### src/rtl/imem_loader.sv
// Instruction-memory loader: turns a length-prefixed host byte stream into
// little-endian 32-bit word writes, then raises start for the CPU.
module imem_loader #(
    parameter int unsigned ADDR_W = 8
) (
    input  logic              clk_i,
    input  logic              rst_i,
    input  logic [7:0]        byte_i,
    input  logic              byte_valid_i,
    output logic              byte_ready_o,
    output logic              we_o,
    output logic [ADDR_W-1:0] waddr_o,
    output logic [31:0]       wdata_o,
    output logic [ADDR_W:0]   words_o,
    output logic              busy_o,
    output logic              start_o,
    output logic              error_o
);

    localparam int unsigned DEPTH = 2 ** ADDR_W;
    localparam int unsigned CNT_W = ADDR_W + 1;

    typedef enum logic [2:0] {
        S_LEN_LO,
        S_LEN_HI,
        S_DATA,
        S_DONE,
        S_ERR
    } state_t;

    state_t      state;
    state_t      state_next;
    logic [15:0] len_q;
    logic [1:0]  lane_q;
    logic [23:0] asm_q;
    logic        xfer;
    logic [15:0] hdr_len;
    logic        last_word;

    // Handshake and status are pure decodes of the state register.
    assign byte_ready_o = (state != S_DONE);
    assign busy_o       = (state == S_LEN_LO) || (state == S_LEN_HI) || (state == S_DATA);
    assign error_o      = (state == S_ERR);
    assign xfer         = byte_valid_i && byte_ready_o;
    assign hdr_len      = {byte_i, len_q[7:0]};
    assign last_word    = ((17'(words_o) + 17'd1) == 17'(len_q));

    always_ff @(posedge clk_i) begin
        if (rst_i) begin
            state <= S_LEN_LO;
        end else begin
            state <= state_next;
        end
    end

    always_comb begin
        state_next = state;
        case (state)
            S_LEN_LO: begin
                if (xfer) state_next = S_LEN_HI;
            end
            S_LEN_HI: begin
                if (xfer) begin
                    if (hdr_len == 16'd0) begin
                        state_next = S_DONE;
                    end else if (17'(hdr_len) > 17'(DEPTH)) begin
                        state_next = S_ERR;
                    end else begin
                        state_next = S_DATA;
                    end
                end
            end
            S_DATA: begin
                if (xfer && (lane_q == 2'd3) && last_word) state_next = S_DONE;
            end
            S_DONE:  state_next = S_DONE;
            S_ERR:   state_next = S_ERR;
            default: state_next = S_LEN_LO;
        endcase
    end

    // Header capture, word assembly and the registered write port.
    always_ff @(posedge clk_i) begin
        if (rst_i) begin
            len_q   <= '0;
            lane_q  <= '0;
            asm_q   <= '0;
            we_o    <= 1'b0;
            waddr_o <= '0;
            wdata_o <= '0;
            words_o <= '0;
            start_o <= 1'b0;
        end else begin
            we_o <= 1'b0;
            if (state == S_DONE) start_o <= 1'b1;
            if (xfer) begin
                case (state)
                    S_LEN_LO: len_q[7:0]  <= byte_i;
                    S_LEN_HI: len_q[15:8] <= byte_i;
                    S_DATA: begin
                        lane_q <= lane_q + 2'd1;
                        case (lane_q)
                            2'd0: asm_q[7:0]   <= byte_i;
                            2'd1: asm_q[15:8]  <= byte_i;
                            2'd2: asm_q[23:16] <= byte_i;
                            default: begin
                                wdata_o <= {byte_i, asm_q};
                                we_o    <= 1'b1;
                                waddr_o <= words_o[ADDR_W-1:0];
                                words_o <= words_o + CNT_W'(1);
                            end
                        endcase
                    end
                    default: ;
                endcase
            end
        end
    end

endmodule
### config.mk
export PLATFORM = asap7
export DESIGN_NAME = imem_loader
export DESIGN_NICKNAME = d
export VERILOG_FILES = /design/src/rtl/imem_loader.sv
export SDC_FILE = /design/constraint.sdc
export NUM_CORES = 1
export LEC_CHECK = 0
export BUFFER_PORTS_ARGS = -buffer_cell BUFx2_ASAP7_75t_R
export CAP_MARGIN = 0
export CORE_ASPECT_RATIO = 1.5
export CORE_UTILIZATION = 62
export CORNER = BC
export CTS_CLUSTER_SIZE = 20
export DETAILED_ROUTE_END_ITERATION = 12
export PLACE_DENSITY_LB_ADDON = 0.12
export SLEW_MARGIN = 20
export SYNTH_ARGS = -nofsm -noshare
export SYNTH_HDL_FRONTEND = slang
export SYNTH_SLANG_ARGS = --single-unit
### constraint.sdc
# times in ps, capacitances in fF
create_clock -name clk_i -period 445 [get_ports clk_i]
set_input_delay 66.75 -clock clk_i [delete_from_list [all_inputs] [get_ports clk_i]]
set_output_delay 66.75 -clock clk_i [all_outputs]
set_load 1 [all_outputs]
### asap7_excerpts/config.mk
# From asap7/config.mk (excerpt)
# The design's config.mk overrides what is set with ?=.
export DONT_USE_CELLS          = *x1p*_ASAP7* *xp*_ASAP7*
export DONT_USE_CELLS          += SDF* ICG*
export IO_PLACER_H             ?= M4
export IO_PLACER_V             ?= M5
export MIN_ROUTING_LAYER       ?= M2
export MIN_CLK_ROUTING_LAYER   ?= M4
export MAX_ROUTING_LAYER       ?= M7
### asap7_excerpts/tech.lef
# From asap7/lef/asap7_tech_1x_201209.lef (excerpt)
LAYER M2
  TYPE ROUTING ;
  DIRECTION HORIZONTAL ;
  WIDTH 0.018 ;
  PITCH 0.045 0.036 ;
END M2
LAYER M3
  TYPE ROUTING ;
  DIRECTION VERTICAL ;
  PITCH 0.036 ;
  WIDTH 0.018 ;
END M3
LAYER M4
  TYPE ROUTING ;
  DIRECTION HORIZONTAL ;
  PITCH 0.048 ;
  WIDTH 0.024 ;
END M4
LAYER M5
  TYPE ROUTING ;
  DIRECTION VERTICAL ;
  PITCH 0.048 ;
  WIDTH 0.024 ;
END M5
LAYER M6
  TYPE ROUTING ;
  DIRECTION HORIZONTAL ;
  PITCH 0.064 ;
  WIDTH 0.032 ;
END M6
LAYER M7
  TYPE ROUTING ;
  DIRECTION VERTICAL ;
  PITCH 0.064 ;
  WIDTH 0.032 ;
  TYPE ROUTING ;
  DIRECTION VERTICAL ;
END M7
# From asap7/lef/asap7sc7p5t_28_R_1x_220121a.lef (excerpt)
SITE asap7sc7p5t
  CLASS CORE ;
  SIZE 0.054 BY 0.270 ;
END asap7sc7p5t
### asap7_excerpts/setRC.tcl
# From asap7/setRC.tcl (excerpt)
# kohm/um and fF/um, for estimates until the routed wires are extracted.
set_layer_rc -layer M2 -resistance 4.62311E-02 -capacitance 1.84542E-01
set_layer_rc -layer M3 -resistance 3.63251E-02 -capacitance 1.53955E-01
set_layer_rc -layer M4 -resistance 2.03083E-02 -capacitance 1.89434E-01
set_layer_rc -layer M5 -resistance 1.93005E-02 -capacitance 1.71593E-01
set_layer_rc -layer M6 -resistance 1.18619E-02 -capacitance 1.76146E-01
set_layer_rc -layer M7 -resistance 1.25311E-02 -capacitance 1.47030E-01
set_wire_rc -signal -resistance 3.23151E-02 -capacitance 1.73323E-01
set_wire_rc -clock -resistance 5.13971E-02 -capacitance 1.44549E-01
### asap7_excerpts/cells.lib
/* Parts of the Liberty data used for synthesis and timing (excerpt, values as in the source).
   Cells: for some kinds of gate, the type with the most instances after synthesis of the first run.
   Some cells of the worst setup path after layout of the first run are included. Some of that
   path's arcs have their delay table, in full. Further tables are examples, with their first few
   index points only. Units and nominal conditions, the same in each file, are given once.
   Everything else is left out. */
/* asap7/lib/NLDM/asap7sc7p5t_INVBUF_RVT_FF_nldm_220122.lib.gz */
library (asap7sc7p5t_INVBUF_RVT_FF_nldm_211120) {
  delay_model : table_lookup;
  capacitive_load_unit (1,ff);
  leakage_power_unit : "1pW";
  time_unit : "1ps";
  voltage_unit : "1V";
  nom_temperature : 0;
  nom_voltage : 0.77;
  operating_conditions (PVT_0P77V_0C) {
    process : 1;
    temperature : 0;
    voltage : 0.77;
  }
  lu_table_template (delay_template_7x7_x1) {
    variable_1 : input_net_transition;
    variable_2 : total_output_net_capacitance;
  }
  cell (BUFx6f_ASAP7_75t_R) {
    area : 0.1458;
    pin (Y) {
      direction : output;
      function : "A";
      max_capacitance : 184.32;
      timing () {
        related_pin : "A";
        timing_sense : positive_unate;
        timing_type : combinational;
        cell_rise (delay_template_7x7_x1) {
          index_1 ("5, 10, 20, 40, 80, 160, 320");
          index_2 ("2.88, 5.76, 11.52, 23.04, 46.08, 92.16, 184.32");
          values ( \
            "11.1796, 12.8783, 15.8158, 21.211, 31.6714, 52.4367, 93.878", \
            "12.7552, 14.4453, 17.3573, 22.7503, 33.1754, 54.0266, 95.4381", \
            "15.2904, 17.0001, 19.9247, 25.3504, 35.7968, 56.5456, 97.9057", \
            "18.7636, 20.5212, 23.5191, 28.9429, 39.4394, 60.216, 101.649", \
            "23.2679, 25.1298, 28.2278, 33.6601, 44.03, 64.9119, 106.453", \
            "28.7549, 30.8306, 34.1025, 39.6278, 50.11, 70.8639, 112.367", \
            "34.8474, 37.2272, 40.9109, 46.8083, 57.3144, 77.7961, 119.399" \
          );
        }
      }
    }
    pin (A) {
      direction : input;
      capacitance : 1.33316;
    }
  }
  cell (INVx4_ASAP7_75t_R) {
    area : 0.08748;
    pin (Y) {
      direction : output;
      function : "!A";
      max_capacitance : 184.32;
      timing () {
        related_pin : "A";
        timing_sense : negative_unate;
        timing_type : combinational;
        cell_fall (delay_template_7x7_x1) {
          index_1 ("5, 10, 20, 40, 80, 160, 320");
          index_2 ("2.88, 5.76, 11.52, 23.04, 46.08, 92.16, 184.32");
          values ( \
            "4.56909, 6.31053, 9.6692, 16.4272, 29.8841, 56.7932, 110.66", \
            "5.67323, 7.83062, 11.2904, 18.0819, 31.5197, 58.4424, 112.362", \
            "7.1301, 9.94438, 14.2799, 21.2275, 34.5798, 61.6014, 115.509", \
            "8.92144, 12.7233, 18.5092, 27.2137, 41.056, 68.0348, 121.801", \
            "11.0377, 16.0549, 23.7121, 35.4565, 53.0595, 80.7491, 134.192", \
            "13.2269, 19.9638, 30.1492, 45.7458, 69.2429, 104.854, 160.627", \
            "14.8096, 23.8453, 37.647, 58.6585, 90.0325, 136.844, 208.009" \
          );
        }
      }
    }
    pin (A) {
      direction : input;
      capacitance : 2.5933;
    }
  }
}
/* asap7/lib/NLDM/asap7sc7p5t_OA_RVT_FF_nldm_211120.lib.gz */
library (asap7sc7p5t_OA_RVT_FF_nldm_211120) {
  cell (OA211x2_ASAP7_75t_R) {
    area : 0.11664;
    leakage_power () {
      value : 109.87;
    }
    pin (Y) {
      direction : output;
      function : "(A1 * B * C) + (A2 * B * C)";
      max_capacitance : 92.16;
    }
    pin (A1) {
      direction : input;
      capacitance : 0.541166;
    }
    pin (A2) {
      direction : input;
      capacitance : 0.570419;
    }
    pin (B) {
      direction : input;
      capacitance : 0.437017;
    }
    pin (C) {
      direction : input;
      capacitance : 0.447261;
    }
  }
}
/* asap7/lib/NLDM/asap7sc7p5t_SIMPLE_RVT_FF_nldm_211120.lib.gz */
library (asap7sc7p5t_SIMPLE_RVT_FF_nldm_250407) {
  lu_table_template (delay_template_7x7) {
    variable_1 : input_net_transition;
    variable_2 : total_output_net_capacitance;
  }
  cell (NAND2x1_ASAP7_75t_R) {
    area : 0.08748;
    cell_leakage_power : 73.0228;
    leakage_power () {
      value : 73.0228;
    }
    pin (Y) {
      direction : output;
      function : "(!A) + (!B)";
      max_capacitance : 46.08;
      timing () {
        related_pin : "B";
        timing_sense : negative_unate;
        timing_type : combinational;
        cell_fall (delay_template_7x7) {
          index_1 ("5, 10, 20, 40, 80, 160, 320");
          index_2 ("0.72, 1.44, 2.88, 5.76, 11.52, 23.04, 46.08");
          values ( \
            "5.07962, 6.60964, 9.56679, 15.401, 26.994, 50.1675, 96.4414", \
            "6.2146, 8.04685, 11.0664, 16.9149, 28.5445, 51.6913, 98.0291", \
            "7.52647, 9.95867, 13.8238, 19.9753, 31.6101, 54.7895, 101.113", \
            "9.01385, 12.2779, 17.3905, 25.3686, 37.7962, 60.9974, 107.375", \
            "10.4924, 14.7092, 21.5665, 32.2384, 48.427, 73.4517, 119.847", \
            "11.2839, 16.9624, 26.0131, 40.2937, 61.8858, 94.5008, 144.766", \
            "10.0819, 17.6799, 29.8127, 48.5209, 77.6413, 121.129, 186.739" \
          );
        }
      }
    }
    pin (A) {
      direction : input;
      capacitance : 1.07898;
    }
    pin (B) {
      direction : input;
      capacitance : 1.08055;
    }
  }
}
/* asap7/lib/NLDM/asap7sc7p5t_SEQ_RVT_FF_nldm_220123.lib */
library (asap7sc7p5t_SEQ_RVT_FF_nldm_220123) {
  power_lut_template (passive_power_template_7x1) {
    variable_1 : input_transition_time;
  }
  cell (DFFHQNx1_ASAP7_75t_R) {
    area : 0.2916;
    leakage_power () {
      value : 150.698;
    }
    pin (QN) {
      direction : output;
      function : "IQN";
      max_capacitance : 46.08;
    }
    pin (CLK) {
      direction : input;
      capacitance : 0.52201;
      internal_power () {
        when : "(!D * !QN)";
        fall_power (passive_power_template_7x1) {
          index_1 ("5, 10, 20");
          values ( \
            "0.729938, 0.724046, 0.718802" \
          );
        }
      }
    }
    pin (D) {
      direction : input;
      capacitance : 0.62135;
    }
    ff (IQN,IQNN) {
      clocked_on : "CLK";
      next_state : "!D";
    }
  }
}
# After elaboration in Yosys (flattened, before gate mapping)
# Cells that the tools add are included.
# word_totals
ff_bits	96
word_cells	56
out_inout_bits	54
inputBits	11
# op_classes
bitwise	3
muxes	7
n_eq_ne	12
addsub	3
reduce_logical	18
magnitude_cmp	1
# ops
cell	count
$eq A10 B16 Y1	1
$gt A16 B9 Y1 const B	1
$logic_not A16 Y1	1
$mux W3	5
$pmux W3 S5	1
$reduce_and A3 Y1	5
$add A9 B1 Y10 const B	1
$add A9 B1 Y9 const B	1
$eq A3 B2 Y1 const B	2
$reduce_and A2 Y1	3
$reduce_or A3 Y1	2
$eq A2 B2 Y1 const B	2
$ne A2 B2 Y1 const B	2
$eq A3 B1 Y1 const B	1
$eq A3 B3 Y1 const B	1
$logic_and A1 B1 Y1	3
$logic_not A3 Y1	1
$ne A3 B2 Y1 const B	1
$not A1 Y1	3
$add A2 B1 Y2 const B	1
$eq A2 B1 Y1 const B	1
$logic_not A2 Y1	1
$logic_or A1 B1 Y1	2
$ne A2 B1 Y1 const B	1
$mux W1	1

# Depth between registers and ports, before layout
# Gate-level depths: netlist of the first run.
# depth
word_depth	6
depth_mapped	8
mapped_depth_nobuf	6

# Worst setup path after synthesis of the first run
# Ideal clock, no wire load.
# synth_timing
kind	input port to flip-flop
from	input port byte_valid_i
to	register wdata_o[22]
n_path_buf	2
t_arrival_ps	209.3
slack_ps	220.5
setup_time_ps	15.2
required_ps	429.8
cell_stages	7
path_cell_list	INVx1 OR4x2 OR2x2 NOR2x1 BUFx3 BUFx3 OA211x2
# synth_via
elab_chain_cells	2
# synth_lines
item	line_no	text
start, declared	9	input logic byte_valid_i,
$logic_and A1 B1 Y1	44	assign xfer = byte_valid_i && byte_ready_o;
$reduce_and A3 Y1 (no source line)	n/a	
end signal, assigned	107	wdata_o <= {byte_i, asm_q};
end, declared	13	output logic [31:0] wdata_o,
# No other way between the ends.
# A chain may end at the register's enable or synchronous reset.

# Final worst setup path of the first run
# layout_timing
from	register state[0]
to	register wdata_o[0]
# layout_via
elab_chain_cells	3
elab_cells_between_ends	4
classes_between	2 x eq/ne; 2 x reduce/logical
# layout_lines
item	line_no	text
start, declared	31	state_t state;
start signal, assigned	52	state <= state_next;
$ne A3 B2 Y1	41	assign byte_ready_o = (state != S_DONE);
$logic_and A1 B1 Y1	44	
$reduce_and A3 Y1 (no source line) (*)	n/a	
# Every way passes the cells marked *; elsewhere a longest branch is shown, timed or not.

# Use of the excerpt's cells after synthesis of the first run
# synth_cells_by_type
cell	count	total_area_um2
DFFHQNx1	96	27.994
OA211x2	81	9.448
NAND2x1	79	6.911
BUFx6f	6	0.875
INVx4	1	0.087
types not in the excerpt (25)	193	15.819
total	456	61.134

# Slew, load and delay along the final worst setup path of the first run
# With extracted wires. A load is pins plus wire; the timer also models wire resistance, so a delay can differ from the table's value at that load.
# layout_path_start
kind	flip-flop to flip-flop
launch_clock_arrival_ps	48.3
# layout_arcs
cell	pins	edges	input_wire_delay_ps	input_transition_ps	load_fF	arc_delay_ps	out_arrival_ps
DFFHQNx1	CLK->QN	rise->rise	0.0	20.4	10.21	67.6	115.9
INVx4	A->Y	rise->fall	1.2	70.4	4.19	12.5	129.7
OR4x2	B->Y	fall->fall	0.3	18.3	5.08	39.4	169.5
OR2x2	B->Y	fall->fall	0.8	23.4	2.48	23.2	193.5
NOR2x1	B->Y	fall->rise	0.1	11.2	17.07	48.5	242.2
BUFx6f	A->Y	rise->rise	2.1	107.9	35.04	35.9	280.1
NAND2x1	B->Y	rise->fall	10.8	54.8	0.57	8.8	299.8
OA211x2	B->Y	fall->fall	0.0	13.0	0.78	26.8	326.6
# layout_path_end
t_arrival_ps	326.6
required_ps	492.5
slack_ps	165.9

==> flow_metrics.tcl, run 1 <==
set metrics [dict create \
    fill_cells 535 \
    holdBufCountCts 0 \
    cts_resized 0 \
    wl_per_cell_um 1.757 \
    die_w_um 10.11 \
    critPathCaptureType "register" \
    clkTransAtPathRegs_ps 20 \
    crit_required_ps 493 \
    power_frac_seq_pct 57.3 \
    drtIter0Drc 135 \
    outcome "finished, final reports clean" \
    die-area_um2 143.1 \
    pin_count 65 \
    clockBufferDepth 2 \
    ys_seq_area_share_pct 45.79 \
    wl_um 1042 \
    grt_overflow_total 0 \
    regToRegStartpoint "state[0]" \
    vias 3970 \
    synth_area_per_cell_um2 0.1341 \
    maxSlewViolCount 0 \
    setup_viol 0 \
    setup.worst_path.class "register to register" \
    powerDensity_nw_per_um2 8719 \
    cts.sinks 96 \
    die_y_um 14.16 \
    yosys.cell_types.count 30 \
    swShare_pct 23.97 \
    diodes 0 \
    fin_util_pct 70.76 \
    syn_to_final_growth_pct 10.64 \
    synth_nets 467 \
    grt_pass1_wl_um 1666 \
    max-slew-margin-rel_pct 66.18 \
    tns_ps 0 \
    hold_path_depth 2 \
    reg2reg_to "wdata_o[0]" \
    place_congestion 0.5134 \
    start_util_pct 63.96 \
    leakage_uw 0.04523 \
    hold_ws_ps 31.00 \
    rsz0062_at_grt "no" \
    grtUsageTotal_pct 9.153 \
    power_frac_comb_pct 7.9 \
    m3_wirelength_um 553 \
    cp-start-kind "register" \
    port_buffers 64 \
    reg2reg_depth 7 \
    cts_root_buf "BUFx4" \
    wl_m2_um 371 \
    hp-start "rst_i" \
    numCtsBuffers 9 \
    ant_nets 0 \
    syn_inst 456 \
    period_share_pct 62.73 \
    min_to "start_o" \
    clkLatencyLatePin_ps 49 \
    fin_skew_ps 3.343 \
    crit_slowest_cell "DFFHQNx1" \
    drv_cap 0 \
    rows 44 \
    slowest_delay_ps 68 \
    fmax_mhz 3583 \
    nets 512 \
    rrSetupSlack_ps 166 \
    cts_tree "done" \
    worstPathArrival_ps 327 \
    synthesis.area_um2 61.13 \
    crit_chain "INVx4 > OR4x2 > OR2x2 > NOR2x1 > BUFx6f > NAND2x1 > OA211x2" \
    finalCriticalPeriod_ps 279.1 \
    fin_total_pwr_uw 589.7 \
    vias_per_cell 6.695 \
    pwr-share-clk_pct 34.8 \
    hpwl_um 738 \
    route.detailed.drc 0 \
    internal_power_uw 448.3 \
    cp_max_fo 39 \
    vdd.ir_drop.worst_mv 2.369 \
    worst_pin_slew_ps 108.2 \
    ys_seq_elements 96 \
    drive_above_1_share_pct 40.20 \
    ys_warn_count 1 \
    htreeDepth 3 \
    hold_path.class "input port to register" \
    core_um2 95.59 \
    first_pass_iters 4 \
    finalHoldViolations 0 \
    grt_pass1_vias 3704 \
    grt_max_degree 51 \
    m4WireLength_um 69 \
    power.switching_uw 141.3 \
    postCtsSetupBuffers 0 \
]
==> sequential cells by signal, summed over array words and instances, names as in the netlist <==
signal and flops:
asm_q 24, lane_q 2, len_q 16, start_o 1
state 3, waddr_o 8, wdata_o 32, we_o 1
words_o 9
==> layer usage <==
| layer | part of all wire [%] | global-route usage (%) | up-vias |
|---|---|---|---|
| M1 | - | - | 1613 |
| M4 | 6.6 | 2.260 | 57 |
| M3 | 53 | 19.55 | 193 |
| M7 | 0 | 0 | - |
| M6 | 0 | 0 | 0 |
| M5 | 4.5 | 4.006 | 0 |
| M2 | 36 | 18.59 | 2107 |
==> per-stage QoR <==
stage          instances  worst slack (ps)  instance area (um^2)
2_1_floorplan        456             220.5                 61.13
3_3_place_gp         578             155.7                 65.79
3_5_place_dp         578             150.5                 65.79
4_1_cts              593             169.6                 67.64
5_1_grt              593             159.4                 67.64
6_report             593             165.9                 67.64
==> power by group through the flow <==
stage / logic, uW / registers, uW / clock network [uW]
2_1_floorplan: 41.2 / 349 / 0
3_3_place_gp: 45.8 / 351 / 0
3_5_place_dp: 46.1 / 351 / 0
4_1_cts: 46.3 / 338 / 206
5_1_grt: 48.5 / 338 / 216
6_report: 46.5 / 338 / 205
==> cell usage after synthesis, drive strengths merged <==
library cell   n  area (um^2)
INV           63        2.799
AO21           6       0.5395
OA21           2       0.2041
AOI22          1       0.1458
OR2           14        1.283
NOR2           6       0.5249
OR3           16        1.502
XNOR2         14        2.260
AOI21          4       0.4666
NAND2         79        6.911
BUF           33        2.901
NOR3           1       0.1604
AND4           4       0.4082
AND5           3       0.3499
AND3          13        1.137
OR4            7       0.7290
AND2           5       0.4374
DFFHQN        96        27.99
OA211         81        9.448
OAI21          6       0.6998
OR5            2       0.2333
==> how the worst max path moves through the flow <==
stage,from,endpoint,slack [ps]
after floorplan,byte_valid_i,wdata_o[22],220
after global placement,byte_valid_i,wdata_o[4],156
after detailed placement,byte_valid_i,wdata_o[0],151
after CTS,state[0],wdata_o[0],170
after global routing,state[0],wdata_o[5],159
final,state[0],wdata_o[0],166
==> cells in the final DEF, fill, tap and decap left out, drive strengths merged <==
| master | count |
|---|---|
| DFFHQN | 96 |
| OA211 | 81 |
| BUF | 80 |
| NAND2 | 79 |
| INV | 65 |
| OR3 | 16 |
| XNOR2 | 14 |
| OR2 | 14 |
| AND3 | 13 |
| OR4 | 7 |
| NOR2 | 6 |
| OAI21 | 6 |
| AO21 | 6 |
| AND2 | 5 |
| AND4 | 4 |
| AOI21 | 4 |
| AND5 | 3 |
| OA21 | 2 |
| OR5 | 2 |
| AOI22 | 1 |
| NOR3 | 1 |
==> critical path: cells and delay by family, from the launching register on <==
family	cells	cell delay, ps
DFF	1	68
buffers and inverters	2	48
AOI/OAI and AO/OA	1	27
and+or+nand+nor	4	120
==> area by class of cell <==
type / count / area (um^2) / share of cell area (%)
Sequential cell: 96 / 27.99 / 41.39
Multi-Input combinational cell: 264 / 27.44 / 40.57
Timing Repair Buffer: 67 / 4.986 / 7.372
Inverter: 63 / 2.799 / 4.139
Tap cell: 88 / 2.566 / 3.794
Clock buffer: 13 / 1.618 / 2.393
Clock inverter: 2 / 0.2333 / 0.3449
==> cell families after synthesis <==
group / after synthesis / share of synthesized area (%)
and+or+nand+nor: 150 / 22.37
AOI/OAI and AO/OA: 100 / 18.82
DFF: 96 / 45.79
buffers and inverters: 96 / 9.325
xor gates and xnor gates: 14 / 3.697
(Power assumes the default switching activity.)
==> run 2: changes to the inputs <==
--- a/config.mk
+++ b/config.mk
@@ -5,10 +5,11 @@
 export SDC_FILE = /design/constraint.sdc
 export NUM_CORES = 1
 export LEC_CHECK = 0
+export ABC_AREA = 1
 export BUFFER_PORTS_ARGS = -buffer_cell BUFx2_ASAP7_75t_R
 export CAP_MARGIN = 0
 export CORE_ASPECT_RATIO = 1.5
-export CORE_UTILIZATION = 62
+export CORE_UTILIZATION = 53
 export CORNER = BC
 export CTS_CLUSTER_SIZE = 20
 export DETAILED_ROUTE_END_ITERATION = 12
==> constraint.sdc (replaced) <==
# times in ps, capacitances in fF
create_clock -name clk_i -period 250 [get_ports clk_i]
set_input_delay 37.5 -clock clk_i [delete_from_list [all_inputs] [get_ports clk_i]]
set_output_delay 37.5 -clock clk_i [all_outputs]
set_load 1 [all_outputs]
==> run 2 against run 1 <==
  * Sequential cell count is the same
  * Critical endpoint is now wdata_o[21]
  * Largest power group unchanged
  * Register-to-register slack lost 140 ps
  * Global-route usage shrank 0.24 points
  * Critical path type unchanged
  * Largest cell class is now multi-input gates
==> flow_metrics.tcl, run 2 <==
set metrics [dict create \
    htreeDepth 3 \
    m4WireLength_um 79 \
    synth.top_cell.area_share_pct 42.25 \
    grtUsageTotal_pct 8.913 \
    ys_seq_elements 96 \
    hpwl_um 909.9 \
    rsz0062_at_grt "no" \
    min_to "wdata_o[27]" \
    synthesis.area_um2 66.25 \
    grt_pass1_vias 4133 \
    max-slew-margin-rel_pct 68.04 \
    top_register "wdata_o" \
    power_frac_seq_pct 58.6 \
    cts_resized 0 \
    m3_wirelength_um 641 \
    place_congestion 0.5151 \
    vdd.ir_drop.worst_mv 4.198 \
    powerDensity_nw_per_um2 13670 \
    wl_per_cell_um 1.750 \
    ys_warn_count 1 \
    regToRegStartpoint "state[1]" \
    ys.flop_type "DFFHQNx1" \
    hold_path.class "input port to register" \
    syn_to_final_growth_pct 12.57 \
    critPathCaptureType "register" \
    ant_nets 0 \
    final_cell_mix "INVx1, DFFHQNx1, OA21x2, BUFx2, NAND2x1" \
    largest_reg_flops 32 \
    crit_start "state[1]" \
    hp-start "byte_i[3]" \
    drive_above_1_share_pct 43.00 \
    rows 50 \
    syn_inst 531 \
    nets 607 \
    fin_util_pct 60.89 \
    hold_path_depth 2 \
    die_w_um 11.13 \
    fmax_mhz 4550 \
    route.detailed.drc 0 \
    setup_ws_ps 30.23 \
    core_um2 122.5 \
    power_frac_comb_pct 8.5 \
    multi_input_comb_area_um2 30.27 \
    swShare_pct 25.69 \
    setup.worst_path.class "register to register" \
    outcome "finished, final reports clean" \
    setup_viol 0 \
    postCtsSetupBuffers 0 \
    drtIter0Drc 115 \
    worst_pin_slew_ps 102.3 \
    pwr-share-clk_pct 32.9 \
    leakage_uw 0.05236 \
    cp-start-kind "register" \
    cts.sinks 96 \
    cts_root_buf "BUFx4" \
    crit_slowest_cell "DFFHQNx1" \
    reg2reg_to "wdata_o[21]" \
    cp_max_fo 23 \
    clkLatencyLatePin_ps 49 \
    ys_seq_area_share_pct 42.25 \
    async_reset_ff_share_pct 0 \
    tns_ps 0 \
    internal_power_uw 757.6 \
    finalHoldViolations 0 \
    crit_required_ps 299 \
    yosysMostFrequentCell "INVx1" \
    first_pass_iters 4 \
    grt_max_degree 37 \
    period_share_pct 87.91 \
    synth_area_leaders "DFFHQNx1, OA21x2, NAND2x1" \
    yosys.cell_types.count 29 \
    die_y_um 15.69 \
    start_util_pct 54.10 \
    wl_m2_um 463 \
    synth_area_per_cell_um2 0.1248 \
    diodes 0 \
    rrSetupSlack_ps 30 \
    regArea_um2 27.99 \
    maxSlewViolCount 0 \
    cpMostUsedCell "AND3x1" \
    fin_skew_ps 3.441 \
    pin_count 65 \
    drv_cap 0 \
    finalCriticalPeriod_ps 219.8 \
    synth_nets 542 \
    grt_overflow_total 0 \
    slowest_delay_ps 60 \
    vias_per_cell 6.384 \
    mostFrequentLayoutCell "INVx1" \
    clkTransAtPathRegs_ps 21 \
    clockBufferDepth 2 \
    synthTopCellsByCount "INVx1, DFFHQNx1, OA21x2" \
    numCtsBuffers 9 \
    wl_um 1225 \
    crit_chain "INVx3 > AND3x1 > AND3x1 > INVx1 > BUFx6f > OA21x2" \
    reg.largest.list "wdata_o x32, asm_q x24, len_q x16" \
    cts_tree "done" \
    fill_cells 722 \
    reg2reg_depth 6 \
    port_buffers 64 \
    worstPathArrival_ps 269 \
    yosysTopAreaCell "DFFHQNx1" \
    post-place-ws_ps 31.50 \
    die-area_um2 174.6 \
    power.switching_uw 262.0 \
    vias 4469 \
    grt_pass1_wl_um 1991 \
]
-- run 2: metal layers --
layer	vias to the layer above	track usage, %	share of wire, %
M7	-	0	0
M5	0	2.658	3.4
M3	169	19.27	52
M4	47	2.735	6.4
M2	2428	18.38	38
M1	1825	-	-
M6	0	0	0
-- run 2: worst max-delay path by stage --
stage	end	slack, ps	cells past startpoint
final	wdata_o[21]	30	6
after detailed placement	wdata_o[1]	32	6
after global routing	wdata_o[24]	26	6
after global placement	state[2]	33	9
after CTS	wdata_o[31]	33	6
after floorplan	state[2]	40	9
-- run 2: power by group through the flow --
stage	combinational, uW	clock [uW]	sequential [uW]
CTS	85.3	338	598
finish	86.2	336	598
detailed placement	84.6	0	621
global route	90.7	354	598
global placement	84.1	0	621
floorplan	69.6	0	620
-- run 2: worst max-delay path: cells and delay by family, from the launching register on --
kind	cells	cell delay [ps]
AOI/OAI and AO/OA	1	23
buffers and inverters	3	73
and+or+nand+nor	2	53
DFF	1	60
-- run 2: logic make-up after synthesis --
kind of cell | share of synthesized area (%)
AOI/OAI and AO/OA | 27.02
buffers and inverters | 12.06
and+or+nand+nor | 17.45
DFF | 42.25
xor gates and xnor gates | 1.210
-- run 2: cell type report --
type,count,share of cell area (%)
multi-input combinational,289,40.59
inverter,114,6.843
timing repair buffer,86,8.974
sequential,96,37.54
clock inverter,4,0.4497
tap,100,3.910
clock buffer,11,1.701
-- run 2: timing repair --
| item | in CTS | in global routing |
|---|---|---|
| endpoints found under the setup margin | 0 | 0 |
| hold buffers | 1 | 4 |
| endpoints found under the hold margin | 1 | 4 |
-- run 2: metrics by stage --
stage	total power, uW	hold WS (ps)	cell area, um^2	std cells
finish	1020	3.170	74.58	700
global route	1043	0.7172	74.58	700
CTS	1021	1.357	74.29	696
detailed placement	706.1	46.03	72.61	680
global placement	705.5	45.37	72.61	680
floorplan	689.5	32.23	66.25	531
==> run 3: changes to the inputs <==
--- a/config.mk
+++ b/config.mk
@@ -13,7 +13,7 @@
 export CORNER = BC
 export CTS_CLUSTER_SIZE = 20
 export DETAILED_ROUTE_END_ITERATION = 12
-export PLACE_DENSITY_LB_ADDON = 0.12
+export PLACE_DENSITY = 0.77
 export SLEW_MARGIN = 20
 export SYNTH_ARGS = -nofsm -noshare
 export SYNTH_HDL_FRONTEND = slang
==> run 3 against run 2 <==
  * Sequential share of layout area about the same
  * First-iteration DRC count down 9.6%
  * Routed wire length down 1.8%
  * Maximum frequency down 6.8%
  * Combinational power down 4.6%
  * Design area about the same
  * Sequential power about the same
==> flow_metrics.tcl, run 3 (synthesis gave the netlist of run 2 again) <==
set metrics [dict create \
    internal_power_uw 876.3 \
    cpMostUsedCell "AND3x1" \
    reg2reg_to "wdata_o[29]" \
    grt_max_degree 31 \
    diodes 0 \
    pin_count 65 \
    tns_ps 0 \
    min_to "wdata_o[27]" \
    htreeDepth 3 \
    crit_required_ps 298 \
    power_frac_comb_pct 7.2 \
    crit_chain "INVx3 > AND3x1 > AND3x1 > INVx1 > BUFx6f > OA21x2" \
    hpwl_um 878.7 \
    critPathCaptureType "register" \
    cp_max_fo 29 \
    start_util_pct 54.10 \
    clockBufferDepth 2 \
    mostFrequentLayoutCell "INVx1" \
    power_frac_seq_pct 52.7 \
    nets 597 \
    reg2reg_depth 6 \
    crit_start "state[1]" \
    critical_path.top_delay_family "buffers and inverters" \
    cts_root_buf "BUFx4" \
    regToRegStartpoint "state[1]" \
    largest_reg_flops 32 \
    cts_resized 0 \
    die_w_um 11.13 \
    syn_to_final_growth_pct 12.46 \
    place_congestion 0.5411 \
    hold_path.class "input port to register" \
    clkTransAtPathRegs_ps 22 \
    worst_pin_slew_ps 106.6 \
    grt_overflow_total 0 \
    worstPathArrival_ps 284 \
    grtUsageTotal_pct 8.453 \
    grt_pass1_wl_um 1908 \
    slowest_delay_ps 60 \
    top_register "wdata_o" \
    power.switching_uw 258.6 \
    leakage_uw 0.05241 \
    grt_pass1_vias 4116 \
    vdd.ir_drop.worst_mv 6.160 \
    crit_slowest_cell "DFFHQNx1" \
    wl_um 1203 \
    fin_skew_ps 3.628 \
    rrSetupSlack_ps 14 \
    numCtsBuffers 9 \
    powerDensity_nw_per_um2 15230 \
    cp-start-kind "register" \
    vias_per_cell 6.428 \
    die-area_um2 174.6 \
    route.detailed.drc 0 \
    swShare_pct 22.79 \
    port_buffers 64 \
    setup_viol 0 \
    pwr-share-clk_pct 40.1 \
    path_buf_inv 3 \
    max-slew-margin-rel_pct 66.69 \
    reg.largest.list "wdata_o x32, asm_q x24, len_q x16" \
    period_share_pct 94.33 \
    fin_util_pct 60.83 \
    first_pass_iters 4 \
    vias 4442 \
    maxSlewViolCount 0 \
    hold_path_depth 2 \
    rsz0062_at_grt "no" \
    cts.sinks 96 \
    rows 50 \
    drive_above_1_share_pct 42.13 \
    clkLatencyLatePin_ps 49 \
    wl_per_cell_um 1.741 \
    drv_cap 0 \
    outcome "finished, final reports clean" \
    die_y_um 15.69 \
    ant_nets 0 \
    fill_cells 664 \
    setup.worst_path.class "register to register" \
    core_um2 122.5 \
    drtIter0Drc 104 \
    hp-start "byte_i[3]" \
    finalCriticalPeriod_ps 235.8 \
    cts_tree "done" \
    hold_ws_ps 2.493 \
    fmax_mhz 4240 \
    finalHoldViolations 0 \
    final_cell_mix "INVx1, DFFHQNx1, OA21x2, BUFx2, NAND2x1" \
]
==> run 3: changes by cell type in the layout (fill, tap and decap cells not counted) <==
cell / change
BUFx3: -4
BUFx12: +3
BUFx2: -3
INVx3: -3
BUFx6f: -2
BUFx24: +1
BUFx4f: -1
INVx5: +1
INVx6: -1
==> run 3: worst reg2reg max path, stage delays in order, from the launching register on <==
cell	delay [ps]
DFFHQNx1	60
INVx3	13
AND3x1	27
AND3x1	28
INVx1	35
BUFx6f	29
OA21x2	43
==> run 3: how the worst max path moves through the flow <==
stage	endpoint	slack (ps)	depth (start not counted)
2_1_floorplan	state[2]	40	9
3_3_place_gp	state[2]	24	9
3_5_place_dp	wdata_o[24]	23	6
4_1_cts	wdata_o[24]	25	6
5_1_grt	wdata_o[24]	15	6
6_report	wdata_o[29]	14	6
==> run 3: stage by stage <==
step	total power, uW	instances	instance area (um^2)	setup WS [ps]
floorplan	689.5	531	66.25	39.70
global placement	701.5	674	71.97	23.74
detailed placement	702.3	674	71.97	22.60
CTS	1135	690	74.43	25.08
global route	1154	691	74.50	14.91
finish	1135	691	74.50	14.17
==> run 3: routing by layer <==
metal / global-route usage [%] / routed length (um) / up-vias
M3: 18.82 / 642 / 192
M1: - / - / 1806
M5: 2.681 / 41 / 0
M6: 0 / 0 / 0
M4: 2.109 / 79 / 52
M7: 0 / 0 / -
M2: 17.05 / 440 / 2392
==> run 3: area by class of cell <==
type / count / area (um^2) / share of cell area, %
clock buffer: 15 / 2.362 / 3.170
clock inverter: 1 / 0.1021 / 0.1370
inverter: 114 / 5.103 / 6.849
multi-input combinational: 289 / 30.27 / 40.63
sequential: 96 / 27.99 / 37.57
tap: 100 / 2.916 / 3.914
timing repair buffer: 76 / 5.759 / 7.730
==> run 3: power groups by stage <==
stage	logic, uW	registers (uW)	clock network [uW]
5_1_grt	85.9	598	470
2_1_floorplan	69.6	620	0
3_3_place_gp	80.3	621	0
3_5_place_dp	81.2	621	0
4_1_cts	81.7	598	456
6_report	82.2	598	455
==> run 3: what timing repair did <==
item,CTS,global route
setup endpoints to repair,0,0
hold buffers,0,1
setup buffers,0,0
endpoints found under the hold margin,0,1
